$ cat src/rtl/sdram_arb.sv
// sdram_arb: two-client arbiter feeding the single-word command port of the
// SDRAM controller. Client 0 is display scan-out and client 1 is the
// rasterizer. The arbiter grants one request, holds the command on the
// controller port until the controller accepts it, waits for read data when
// the command is a read, and returns that data to the client that asked for it.
// Only one transaction is in flight at a time.
//
// Optional feature: define SDRAM_ARB_PRIO_EN to give client 0 fixed priority.
// This removes the round-robin pointer. When it is not defined, the arbiter
// uses round-robin.
//
// Ports:
//   clk_i, rst_i          clock and asynchronous active-high reset
//   cN_req_i / cN_we_i    client request valid and write (1) / read (0)
//   cN_addr_i / wdata_i   client word address and write data
//   cN_ready_o            one-cycle pulse when the request is granted
//   cN_rvalid_o / rdata_o one-cycle read-data pulse; the data is held
//                         until the next read for that client
//   mem_enabled_i         controller initialisation is complete
//   mem_data_ready_i      controller accepts a command this cycle
//   mem_addr_o            command address
//   mem_write_o           command write data
//   mem_r_valid_o         read command valid
//   mem_w_valid_o         write command valid
//   mem_r_valid_i         controller read data valid
//   mem_read_i            controller read data
//   timeout_o             sticky flag, set when a read is abandoned
module sdram_arb #(
   parameter int unsigned ADDR_WIDTH     = 24,
   parameter int unsigned BUS_WIDTH      = 16,
   parameter int unsigned RD_MASK_CYCLES = 4,
   parameter int unsigned RD_TIMEOUT     = 64
) (
   input  logic                  clk_i,
   input  logic                  rst_i,
   input  logic                  c0_req_i,
   input  logic                  c0_we_i,
   input  logic [ADDR_WIDTH-1:0] c0_addr_i,
   input  logic [BUS_WIDTH-1:0]  c0_wdata_i,
   output logic                  c0_ready_o,
   output logic                  c0_rvalid_o,
   output logic [BUS_WIDTH-1:0]  c0_rdata_o,
   input  logic                  c1_req_i,
   input  logic                  c1_we_i,
   input  logic [ADDR_WIDTH-1:0] c1_addr_i,
   input  logic [BUS_WIDTH-1:0]  c1_wdata_i,
   output logic                  c1_ready_o,
   output logic                  c1_rvalid_o,
   output logic [BUS_WIDTH-1:0]  c1_rdata_o,
   input  logic                  mem_enabled_i,
   input  logic                  mem_data_ready_i,
   output logic [ADDR_WIDTH-1:0] mem_addr_o,
   output logic                  mem_r_valid_o,
   output logic                  mem_w_valid_o,
   output logic [BUS_WIDTH-1:0]  mem_write_o,
   input  logic                  mem_r_valid_i,
   input  logic [BUS_WIDTH-1:0]  mem_read_i,
   output logic                  timeout_o
);

   localparam logic [7:0] LP_MASK = 8'(RD_MASK_CYCLES);
   localparam logic [7:0] LP_TOUT = 8'(RD_TIMEOUT);

   typedef enum logic [1:0] {
      S_IDLE,
      S_ISSUE,
      S_WAIT_RD
   } state_t;

   state_t                r_state;
   logic                  r_owner;   // 1 = client 1 owns the transaction
   logic                  r_we;
   logic [ADDR_WIDTH-1:0] r_addr;
   logic [BUS_WIDTH-1:0]  r_wdata;
   logic [7:0]            r_cnt;
   logic                  r_c0_ready;
   logic                  r_c1_ready;
   logic                  r_c0_rvalid;
   logic                  r_c1_rvalid;
   logic [BUS_WIDTH-1:0]  r_c0_rdata;
   logic [BUS_WIDTH-1:0]  r_c1_rdata;
   logic                  r_timeout;
`ifndef SDRAM_ARB_PRIO_EN
   logic                  r_rr;      // client that received the last grant
`endif

   logic       w_grant_valid;
   logic       w_grant_c1;
   logic [7:0] w_cnt_next;

   assign w_grant_valid = mem_enabled_i & (c0_req_i | c1_req_i);
`ifdef SDRAM_ARB_PRIO_EN
   assign w_grant_c1    = c1_req_i & ~c0_req_i;
`else
   // When both clients request, grant the client that does not hold the pointer.
   assign w_grant_c1    = c1_req_i & (~c0_req_i | ~r_rr);
`endif
   assign w_cnt_next    = r_cnt + 8'd1;

   always_ff @(posedge clk_i or posedge rst_i) begin
      if (rst_i) begin
         r_state     <= S_IDLE;
         r_owner     <= 1'b0;
         r_we        <= 1'b0;
         r_addr      <= '0;
         r_wdata     <= '0;
         r_cnt       <= '0;
         r_c0_ready  <= 1'b0;
         r_c1_ready  <= 1'b0;
         r_c0_rvalid <= 1'b0;
         r_c1_rvalid <= 1'b0;
         r_c0_rdata  <= '0;
         r_c1_rdata  <= '0;
         r_timeout   <= 1'b0;
`ifndef SDRAM_ARB_PRIO_EN
         r_rr        <= 1'b0;
`endif
      end else begin
         r_c0_ready  <= 1'b0;
         r_c1_ready  <= 1'b0;
         r_c0_rvalid <= 1'b0;
         r_c1_rvalid <= 1'b0;
         case (r_state)
            S_IDLE: begin
               if (w_grant_valid) begin
                  r_owner <= w_grant_c1;
                  r_we    <= w_grant_c1 ? c1_we_i    : c0_we_i;
                  r_addr  <= w_grant_c1 ? c1_addr_i  : c0_addr_i;
                  r_wdata <= w_grant_c1 ? c1_wdata_i : c0_wdata_i;
                  if (w_grant_c1) r_c1_ready <= 1'b1;
                  else            r_c0_ready <= 1'b1;
`ifndef SDRAM_ARB_PRIO_EN
                  r_rr    <= w_grant_c1;
`endif
                  r_state <= S_ISSUE;
               end
            end
            S_ISSUE: begin
               // The controller accepts the command on an edge where ready is
               // high. Leaving ISSUE on that edge drops the valids on the
               // next cycle, so the command is accepted only once.
               if (mem_data_ready_i) begin
                  if (r_we) begin
                     r_state <= S_IDLE;
                  end else begin
                     r_cnt   <= '0;
                     r_state <= S_WAIT_RD;
                  end
               end
            end
            S_WAIT_RD: begin
               r_cnt <= w_cnt_next;
               // During the first LP_MASK cycles, mem_r_valid_i may still be
               // high from the previous read, so it is ignored.
               if (mem_r_valid_i && (r_cnt >= LP_MASK)) begin
                  if (r_owner) begin
                     r_c1_rdata  <= mem_read_i;
                     r_c1_rvalid <= 1'b1;
                  end else begin
                     r_c0_rdata  <= mem_read_i;
                     r_c0_rvalid <= 1'b1;
                  end
                  r_state <= S_IDLE;
               end else if (w_cnt_next == LP_TOUT) begin
                  r_timeout <= 1'b1;
                  r_state   <= S_IDLE;
               end
            end
            default: r_state <= S_IDLE;
         endcase
      end
   end

   assign c0_ready_o    = r_c0_ready;
   assign c1_ready_o    = r_c1_ready;
   assign c0_rvalid_o   = r_c0_rvalid;
   assign c1_rvalid_o   = r_c1_rvalid;
   assign c0_rdata_o    = r_c0_rdata;
   assign c1_rdata_o    = r_c1_rdata;
   assign timeout_o     = r_timeout;
   assign mem_addr_o    = r_addr;
   assign mem_write_o   = r_wdata;
   assign mem_r_valid_o = (r_state == S_ISSUE) & ~r_we;
   assign mem_w_valid_o = (r_state == S_ISSUE) &  r_we;

endmodule

$ cat config.mk
export PLATFORM = ihp-sg13g2
export DESIGN_NAME = sdram_arb
export DESIGN_NICKNAME = d
export VERILOG_FILES = /design/src/rtl/sdram_arb.sv
export SDC_FILE = /design/constraint.sdc
export NUM_CORES = 1
export LEC_CHECK = 0
export ABC_AREA = 1
export CORE_MARGIN = 22
export CORE_UTILIZATION = 40
export DETAILED_ROUTE_END_ITERATION = 7
export DONT_BUFFER_PORTS = 1
export PLACE_DENSITY_LB_ADDON = 0.15
export SLEW_MARGIN = 0
export SYNTH_ARGS = -nofsm -noshare
export SYNTH_HDL_FRONTEND = slang
export SYNTH_SLANG_ARGS = --single-unit
$ cat constraint.sdc
create_clock -name clk_i -period 3 [get_ports clk_i]
set_input_delay 0 -clock clk_i [delete_from_list [all_inputs] [get_ports clk_i]]
set_output_delay 0 -clock clk_i [all_outputs]
set_load 0.01 [all_outputs]
After elaboration in Yosys (flattened, before gate mapping)
Cells that the tools add are included.
Operators by class
  reduce and logical (&&, ||, !) cells: 9
  order comparisons: 1
  mux-type cells: 24
  eq/ne operators: 7
  $add $sub $neg: 1
  bitwise logic cells: 10
Operator list (number)
  $mux W24: 1
  $mux W16: 1
  $mux W8: 2
  $pmux W8 S2: 1
  $reduce_and A3 Y1: 5
  $mux W1: 13
  $mux W2: 5
  $add A8 B1 Y8 const B: 1
  $eq A8 B7 Y1 const B: 1
  $ge A8 B3 Y1 const B: 1
  $ne A2 B2 Y1 const B: 3
  $pmux W2 S3: 1
  $and A1 B1 Y1: 4
  $not A1 Y1: 4
  $ne A3 B3 Y1 const B: 1
  $eq A2 B1 Y1 const B: 1
  $eq A2 B2 Y1 const B: 1
  $logic_not A2 Y1: 1
  $or A1 B1 Y1: 2
  $reduce_and A2 Y1: 1
  $reduce_bool A2 Y1: 1
  $logic_and A1 B1 Y1: 1
Storage, ports and cells
  input port bits: 105
  flip-flop bits (word level): 89

Depth between registers and ports, before layout
Gate-level depths: netlist of the first run.
  depth after elaboration: 6
  mapped depth: 8
  gate-level depth less buffers: 7

Least setup slack after synthesis of the first run
OpenSTA, ideal clock, no wires.
  path type: reg2reg
  start point: reg r_owner (netlist name)
  end point: reg r_wdata[4] (netlist: mem_write_o[4])
  stages on the path, launching flop included: 9
  slack: 2.018 ns
  arrival time: 0.863 ns
  required time: 2.881 ns
  library setup time: 0.119 ns
  period minus slack after synthesis: 0.982 ns
  path through: dfrbpq_1 -> buf_8 -> inv_2 -> o21ai_1 -> nor2b_1 -> buf_4 -> buf_8 -> nand2_1 -> nand3_1
RTL lines
  end signal: assignment: RTL line 129  | r_wdata <= w_grant_c1 ? c1_wdata_i : c0_wdata_i;
  end: declaration: RTL line 74  | logic [BUS_WIDTH-1:0] r_wdata;

==> impl_results.md, run 1 <==
* Post-placement setup slack at 1.32 ns
* Initial antenna violation count at 0
* Overall routing resource usage at 0.0785
* RD Place Congestion at 0.592
* CTS max path bufs at 2
* Switching power at 0.980 mW
* Final Non-Filler Cells at 593
* Die Area at 31600 µm²
* Net Count, Synth at 540
* TNS Setup at 0 ns
* Mapped Area at 7170 µm²
* Final Cycle Share at 0.686
* Pint at 3.19 mW
* WHS at -0.0216 ns
* Synth Instances at 435
* Root Driver: buf_4
* Highest net fanout along the worst path at 7
* CTS buffer count at 17
* Clock transition at the registers of the reported paths at 0.04 ns
* # diodes at 0
* CP Launch Type: register
* Worst hold path class: in2reg
* Avg Cell Area, Syn at 16.5 µm²
* Detailed Routing Iterations Pass 1 at 4
* Worst slew margin at 0.868
* Peak Freq at 0.486 GHz
* R2R cell count at 10
* Drt drc at 0
* Synth top area cells: dfrbpq_1 (61%), nand2_1 (20%), nand3_1 (9.2%)
* Worst skew pair latency at 0.33 ns
* Final ANT Viol Nets at 0
* Largest area contributor in the netlist: dfrbpq_1
* RSZ-0062 raised after global routing: false
* Max Cap Viol at 0
* Input/output buffers at 0
* Fillers at 978
* YS warnings at 1
* Hold Path Depth at 3
* Flop pwr share at 0.611
* DRT iter0 DRCs at 164
* Layout area overhead at 32.1%
* Site Rows at 35
* Worst-margin pin slew at 0.330 ns
* Final setup skew at 0.00456 ns
* Tmin final at 2.06 ns
* DP Wirelength at 13.9 mm
* Via count at 3453
* I/O pin count at 184
* Vias/cell at 5.82
* Fin util at 0.536
* Failing checks: negative hold slack, max-fanout violations
* Critical Path Sink Type: register
* Largest net degree at the start of global routing at 17
* Power Density at 441 nW/µm²
* Wire per inst at 30.4 µm
* FF+latch count, synth at 89
* LEAKAGE at 580 nW
* Clk pwr share at 0.172
* Outcome: finished, violations left
* Endpoints failing setup at 0
* Core area at 17700 µm²
* TritonCTS clock tree: done
* Power Total at 4.17 mW
* Total clock sinks at 89
* Worst VDD drop at 6510 µV
* Yosys cell types at 21
* First-pass GRT wire length at 27.0 mm
* DRT Wirelength at 18.0 mm
* Max Slew Vio Count at 0
* Crit Path Category: reg2reg
* Die Ht at 178 µm
* CTS H-tree lvls at 4
* Seq/Total Area, Yosys at 0.608
* DP Area at 7260 µm²
* Max-fanout violation count at 1
* Post-synth top area share at 0.608
* Multi-input logic area at 2480 µm²
* Fraction of layout cells with a size suffix above 1 at 0.0422
* Die Span X at 178 µm
* Final net count at 693
* Final Cell Area at 9470 µm²
* Worst EP required at 3.21 ns
* WP data arrival at 2.27 ns
* Overflow after GRT at 0
* Tapcells at 0
* Initial Utilization at 0.406
* Switching share of power at 0.235
* Storage cell area at 4360 µm²
* Fin worst setup slack at 0.943 ns
* Vias in the first global route at 3668
* Hold Vio Cnt, Final at 1
* DP Cell Count at 460
* Comb pwr share at 0.217
[registers in the layout, summed over array words and instances (netlist names), 2 cells and up]
| register | cells |
|---|---|
| mem_addr_o | 24 |
| c0_rdata_o | 16 |
| r_cnt | 8 |
| r_state | 2 |
| mem_write_o | 16 |
| c1_rdata_o | 16 |
[routing by layer]
metal	GRT usage	wire length (µm)
Metal2	0.190	9040
Metal3	0.129	8510
Metal4	0.00276	468
Metal5	0	0
[synthesized netlist by cell type (all sizes together)]
library cell  number
nand2            196
dfrbpq            89
nand3             73
buf               22
inv               13
nor2              13
o21ai              7
a21oi              5
a22oi              5
nand2b             3
nand4              3
nor2b              2
nor3               2
nand3b             1
or2                1
[power by group through the flow]
stage | clock network (mW) | logic, mW | registers [mW]
6_report | 0.716 | 0.906 | 2.55
5_1_grt | 0.781 | 1.01 | 2.61
4_1_cts | 0.737 | 0.870 | 2.57
3_5_place_dp | 0 | 0.516 | 2.58
3_3_place_gp | 0 | 0.497 | 2.59
2_1_floorplan | 0 | 0.424 | 2.45
[critical path: stages (launching register included)]
cell and delay, ns:
dfrbpq_1 0.23, inv_2 0.09, o21ai_1 0.09, dlygate4sd3_1 0.40
nor2_2 0.13, buf_1 0.19, buf_1 0.16, buf_1 0.16
nand2_1 0.08, nand3_1 0.05, dlygate4sd3_1 0.37
[final timing paths]
check | startpoint | to | slack [ns]
max in group asynchronous | rst_i | mem_addr_o[8] | 2.00
worst min register to register | r_cnt[7] | r_cnt[7] | 0.31
min in group asynchronous | rst_i | r_cnt[4] | 0.30
worst min-delay path | c0_req_i | c0_ready_o | -0.02
worst max register to register | r_owner | mem_addr_o[10] | 0.94
worst max-delay path | r_owner | mem_addr_o[10] | 0.94
[cell type report]
class	count	share of cell area
Timing Repair Buffer	156	0.224
Sequential cell	89	0.461
Inverter	13	0.00805
Multi-Input combinational cell	311	0.262
Clock buffer	17	0.0414
Clock inverter	7	0.00403
[cells in the final DEF (no fill, tap or decap), drive strengths merged]
cell	count
buf	64
a21oi	5
dlygate4sd3	109
a22oi	5
nand3	73
nand2	196
nand2b	3
inv	20
nor2	13
or2	1
nor3	2
o21ai	7
nand4	3
nand3b	1
dfrbpq	89
nor2b	2
[cells by family (layout without fill, tap and decap cells)]
kind of cell,count (synthesis),in the layout,synth area share
buf+inv,35,193,0.0458
simple gates,294,294,0.323
compound gates,17,17,0.0228
flops,89,89,0.608
[what timing repair did]
action	4_1_cts	5_1_grt
endpoints found under the hold margin	83	5
setup buffers	0	0
resized for setup	0	0
hold buffers	101	8
(Power assumes the default switching activity.)
==> run 2: changes to the inputs <==
--- a/config.mk
+++ b/config.mk
@@ -5,7 +5,7 @@
 export SDC_FILE = /design/constraint.sdc
 export NUM_CORES = 1
 export LEC_CHECK = 0
-export ABC_AREA = 1
+export ABC_AREA = 0
 export CORE_MARGIN = 22
 export CORE_UTILIZATION = 40
 export DETAILED_ROUTE_END_ITERATION = 7
==> constraint.sdc (replaced) <==
create_clock -name clk_i -period 1.8 [get_ports clk_i]
set_input_delay 0 -clock clk_i [delete_from_list [all_inputs] [get_ports clk_i]]
set_output_delay 0 -clock clk_i [all_outputs]
set_load 0.01 [all_outputs]
==> run 2 against run 1 <==
The flow finishes with violations (max-fanout violations). Cell count fell by 29%. Power rose by 65%. Routed wire length fell by 12%. Design area fell by 0.19%. Combinational power rose by 35%. Worst hold slack improved by 0.062 ns. Clock skew fell by 0.0016 ns. Critical path type unchanged. Highest routed layer unchanged.
==> impl_results.md, run 2 <==
* Avg Cell Area, Syn at 25.9 µm² (was 16.5 µm²)
* Vias in the first global route at 2822 (was 3668)
* Overall routing resource usage at 0.0684 (was 0.0785)
* CP peak stage delay at 0.39 ns (was 0.40 ns)
* Crit Path Category: reg2reg (unchanged)
* TritonCTS clock tree: done (unchanged)
* Power Density at 731 nW/µm² (was 441 nW/µm²)
* Final Non-Filler Cells at 423 (was 593)
* Power Total at 6.90 mW (was 4.17 mW)
* Comb pwr share at 0.177 (was 0.217)
* CTS buffer count at 17 (unchanged)
* Worst VDD drop at 11400 µV (was 6510 µV)
* Final net count at 523 (was 693)
* Mapped Area at 7190 µm² (was 7170 µm²)
* CTS max path bufs at 2 (unchanged)
* Vias/cell at 5.95 (was 5.82)
* Die Span X at 178 µm (about the same)
* FF+latch count, synth at 89 (unchanged)
* Largest area contributor in the netlist: dfrbpq_1 (unchanged)
* Tapcells at 0 (unchanged)
* CP delay by family, top: buffers and inverters (unchanged)
* Seq/Total Area, Yosys at 0.606 (was 0.608)
* Flop pwr share at 0.652 (was 0.611)
* Clock transition at the registers of the reported paths at 0.04 ns (about the same)
* Core area at 17700 µm² (about the same)
* Die Area at 31700 µm² (was 31600 µm²)
* Worst-margin pin slew at 0.322 ns (was 0.330 ns)
* Clk pwr share at 0.171 (was 0.172)
* RSZ-0062 raised after global routing: false (unchanged)
* Detailed Routing Iterations Pass 1 at 4 (unchanged)
* Largest net degree at the start of global routing at 17 (unchanged)
* Layout area overhead at 31.4% (was 32.1%)
* Endpoints failing setup at 0 (unchanged)
* Post-placement setup slack at 0.449 ns (was 1.32 ns)
* Max FFs per register at 24 (unchanged)
* Initial Utilization at 0.406 (about the same)
* Final setup skew at 0.00294 ns (was 0.00456 ns)
* Fin util at 0.533 (was 0.536)
* Hold Vio Cnt, Final at 0 (was 1)
* Post-CTS setup buffers at 0 (unchanged)
* Input/output buffers at 0 (unchanged)
* Outcome: finished, violations left (unchanged)
* Tmin final at 1.69 ns (was 2.06 ns)
* Yosys cell types at 26 (was 21)
* Worst skew pair latency at 0.33 ns (about the same)
* Wire per inst at 37.6 µm (was 30.4 µm)
* CTS H-tree lvls at 4 (unchanged)
* Final ANT Viol Nets at 0 (unchanged)
* RD Place Congestion at 0.590 (was 0.592)
* Worst slew margin at 0.872 (was 0.868)
* Most frequent cells after synthesis: mux2_1 (103), dfrbpq_1 (89), buf_1 (13) (was nand2_1 (194), dfrbpq_1 (89), nand3_1 (73))
* Root Driver: buf_4 (unchanged)
* CP cell instances: a21oi_1, buf_8, buf_2, buf_4, buf_4, mux2_1, dlygate4sd3_1, mux2_1 (was inv_2, o21ai_1, dlygate4sd3_1, nor2_2, buf_1, buf_1, buf_1, nand2_1, nand3_1, dlygate4sd3_1)
* DP Cell Count at 298 (was 460)
* YS warnings at 1 (unchanged)
* Total clock sinks at 89 (unchanged)
* CP Launch Type: register (unchanged)
* Post-synth top area share at 0.606 (was 0.608)
* Net Count, Synth at 383 (was 540)
* # diodes at 0 (unchanged)
* LEAKAGE at 610 nW (was 580 nW)
* Overflow after GRT at 0 (unchanged)
* Max-fanout violation count at 1 (unchanged)
* Die Ht at 178 µm (about the same)
* Highest net fanout along the worst path at 8 (was 7)
* Most frequent cells in the layout: mux2_1 (103), dlygate4sd3_1 (101), dfrbpq_1 (89) (was nand2_1 (194), dlygate4sd3_1 (109), dfrbpq_1 (89))
* Pint at 5.43 mW (was 3.19 mW)
* Synth Flop Type: dfrbpq_1 (unchanged)
* Max Cap Viol at 0 (unchanged)
* Worst EP required at 2.02 ns (was 3.21 ns)
* First-pass GRT wire length at 22.8 mm (was 27.0 mm)
* Site Rows at 35 (unchanged)
* WP data arrival at 1.90 ns (was 2.27 ns)
* Initial antenna violation count at 0 (unchanged)
* Via count at 2517 (was 3453)
* Peak Freq at 0.592 GHz (was 0.486 GHz)
* Fillers at 868 (was 978)
* WP buf/inv at 5 (was 6)
* Failing checks: max-fanout violations (was negative hold slack, max-fanout violations)
* Crit-path slowest cell: dlygate4sd3_1 (unchanged)
* DRT Wirelength at 15.9 mm (was 18.0 mm)
* I/O pin count at 184 (unchanged)
* Max Slew Vio Count at 0 (unchanged)
* Drt drc at 0 (unchanged)
* TNS Setup at 0 ns (unchanged)
* Synth Instances at 278 (was 435)
* Fraction of layout cells with a size suffix above 1 at 0.106 (was 0.0422)
* Fin worst setup slack at 0.111 ns (was 0.943 ns)
* Synth top area cells: dfrbpq_1 (61%), mux2_1 (26%), mux2_2 (3.3%) (was dfrbpq_1 (61%), nand2_1 (20%), nand3_1 (9.2%))
* Final Cycle Share at 0.938 (was 0.686)
* Most common cell after layout, fill and taps aside: mux2_1 (was nand2_1)
* DRT iter0 DRCs at 78 (was 164)
* Count leader, synth: mux2_1 (was nand2_1)
* Switching power at 1.48 mW (was 0.980 mW)
* Worst hold path class: in2async (was in2reg)
* DP Wirelength at 11.6 mm (was 13.9 mm)
* Critical Path Sink Type: register (unchanged)
* Switching share of power at 0.214 (was 0.235)
## run 2: final timing paths
| kind | from | endpoint | slack, ns | cells after the start |
|---|---|---|---|---|
| worst min register to register | timeout_o | timeout_o | 0.31 | 1 |
| min in group clk_i | mem_enabled_i | c0_ready_o | 0.04 | 4 |
| worst max-delay path | r_owner | mem_addr_o[14] | 0.11 | 8 |
| max in group asynchronous | rst_i | c1_rdata_o[8] | 1.36 | 3 |
| worst max register to register | r_owner | mem_addr_o[14] | 0.11 | 8 |
| worst min-delay path | rst_i | timeout_o | 0.04 | 2 |
## run 2: cell type report
| cell class | instances | area [µm²] | area share |
|---|---|---|---|
| sequential | 89 | 4360 | 0.461 |
| inverter | 6 | 32.7 | 0.00346 |
| clock buffer | 17 | 392 | 0.0415 |
| clock inverter | 7 | 38.1 | 0.00403 |
| multi-input combinational | 168 | 2660 | 0.281 |
| timing repair buffer | 136 | 1970 | 0.208 |
## run 2: cell families after synthesis
kind of cell / count (synthesis) / share of synthesized area
compound gates: 16 / 0.0217
xor+xnor: 3 / 0.00605
simple gates: 34 / 0.0487
flops: 89 / 0.606
mux: 115 / 0.293
buf+inv: 21 / 0.0242
## run 2: repair_timing
item / in CTS / in global routing
endpoints found under the hold margin: 80 / 0
resized for setup: 0 / 3
endpoints found under the setup margin: 0 / 16
hold buffers: 101 / 0
## run 2: per-layer routing
layer	vias to the layer above	routed length, µm	track usage
Metal2	1154	8020	0.159
Metal5	-	0	0
Metal1	1351	-	-
Metal3	12	7850	0.119
Metal4	0	30	0
## run 2: power by group through the flow
stage	Combinational, mW	Clock (mW)	Sequential (mW)
after floorplan	0.852	0	4.31
after global placement	0.967	0	4.59
after detailed placement	0.991	0	4.57
after CTS	1.20	1.22	4.55
after global routing	1.32	1.29	4.62
final	1.22	1.18	4.51
## run 2: stage by stage
stage,instance area [µm²],hold slack (ns)
floorplan,7190,0.129
global placement,7350,0.131
detailed placement,7350,0.131
CTS,9430,0.0252
global route,9450,0.0307
finish,9450,0.0399
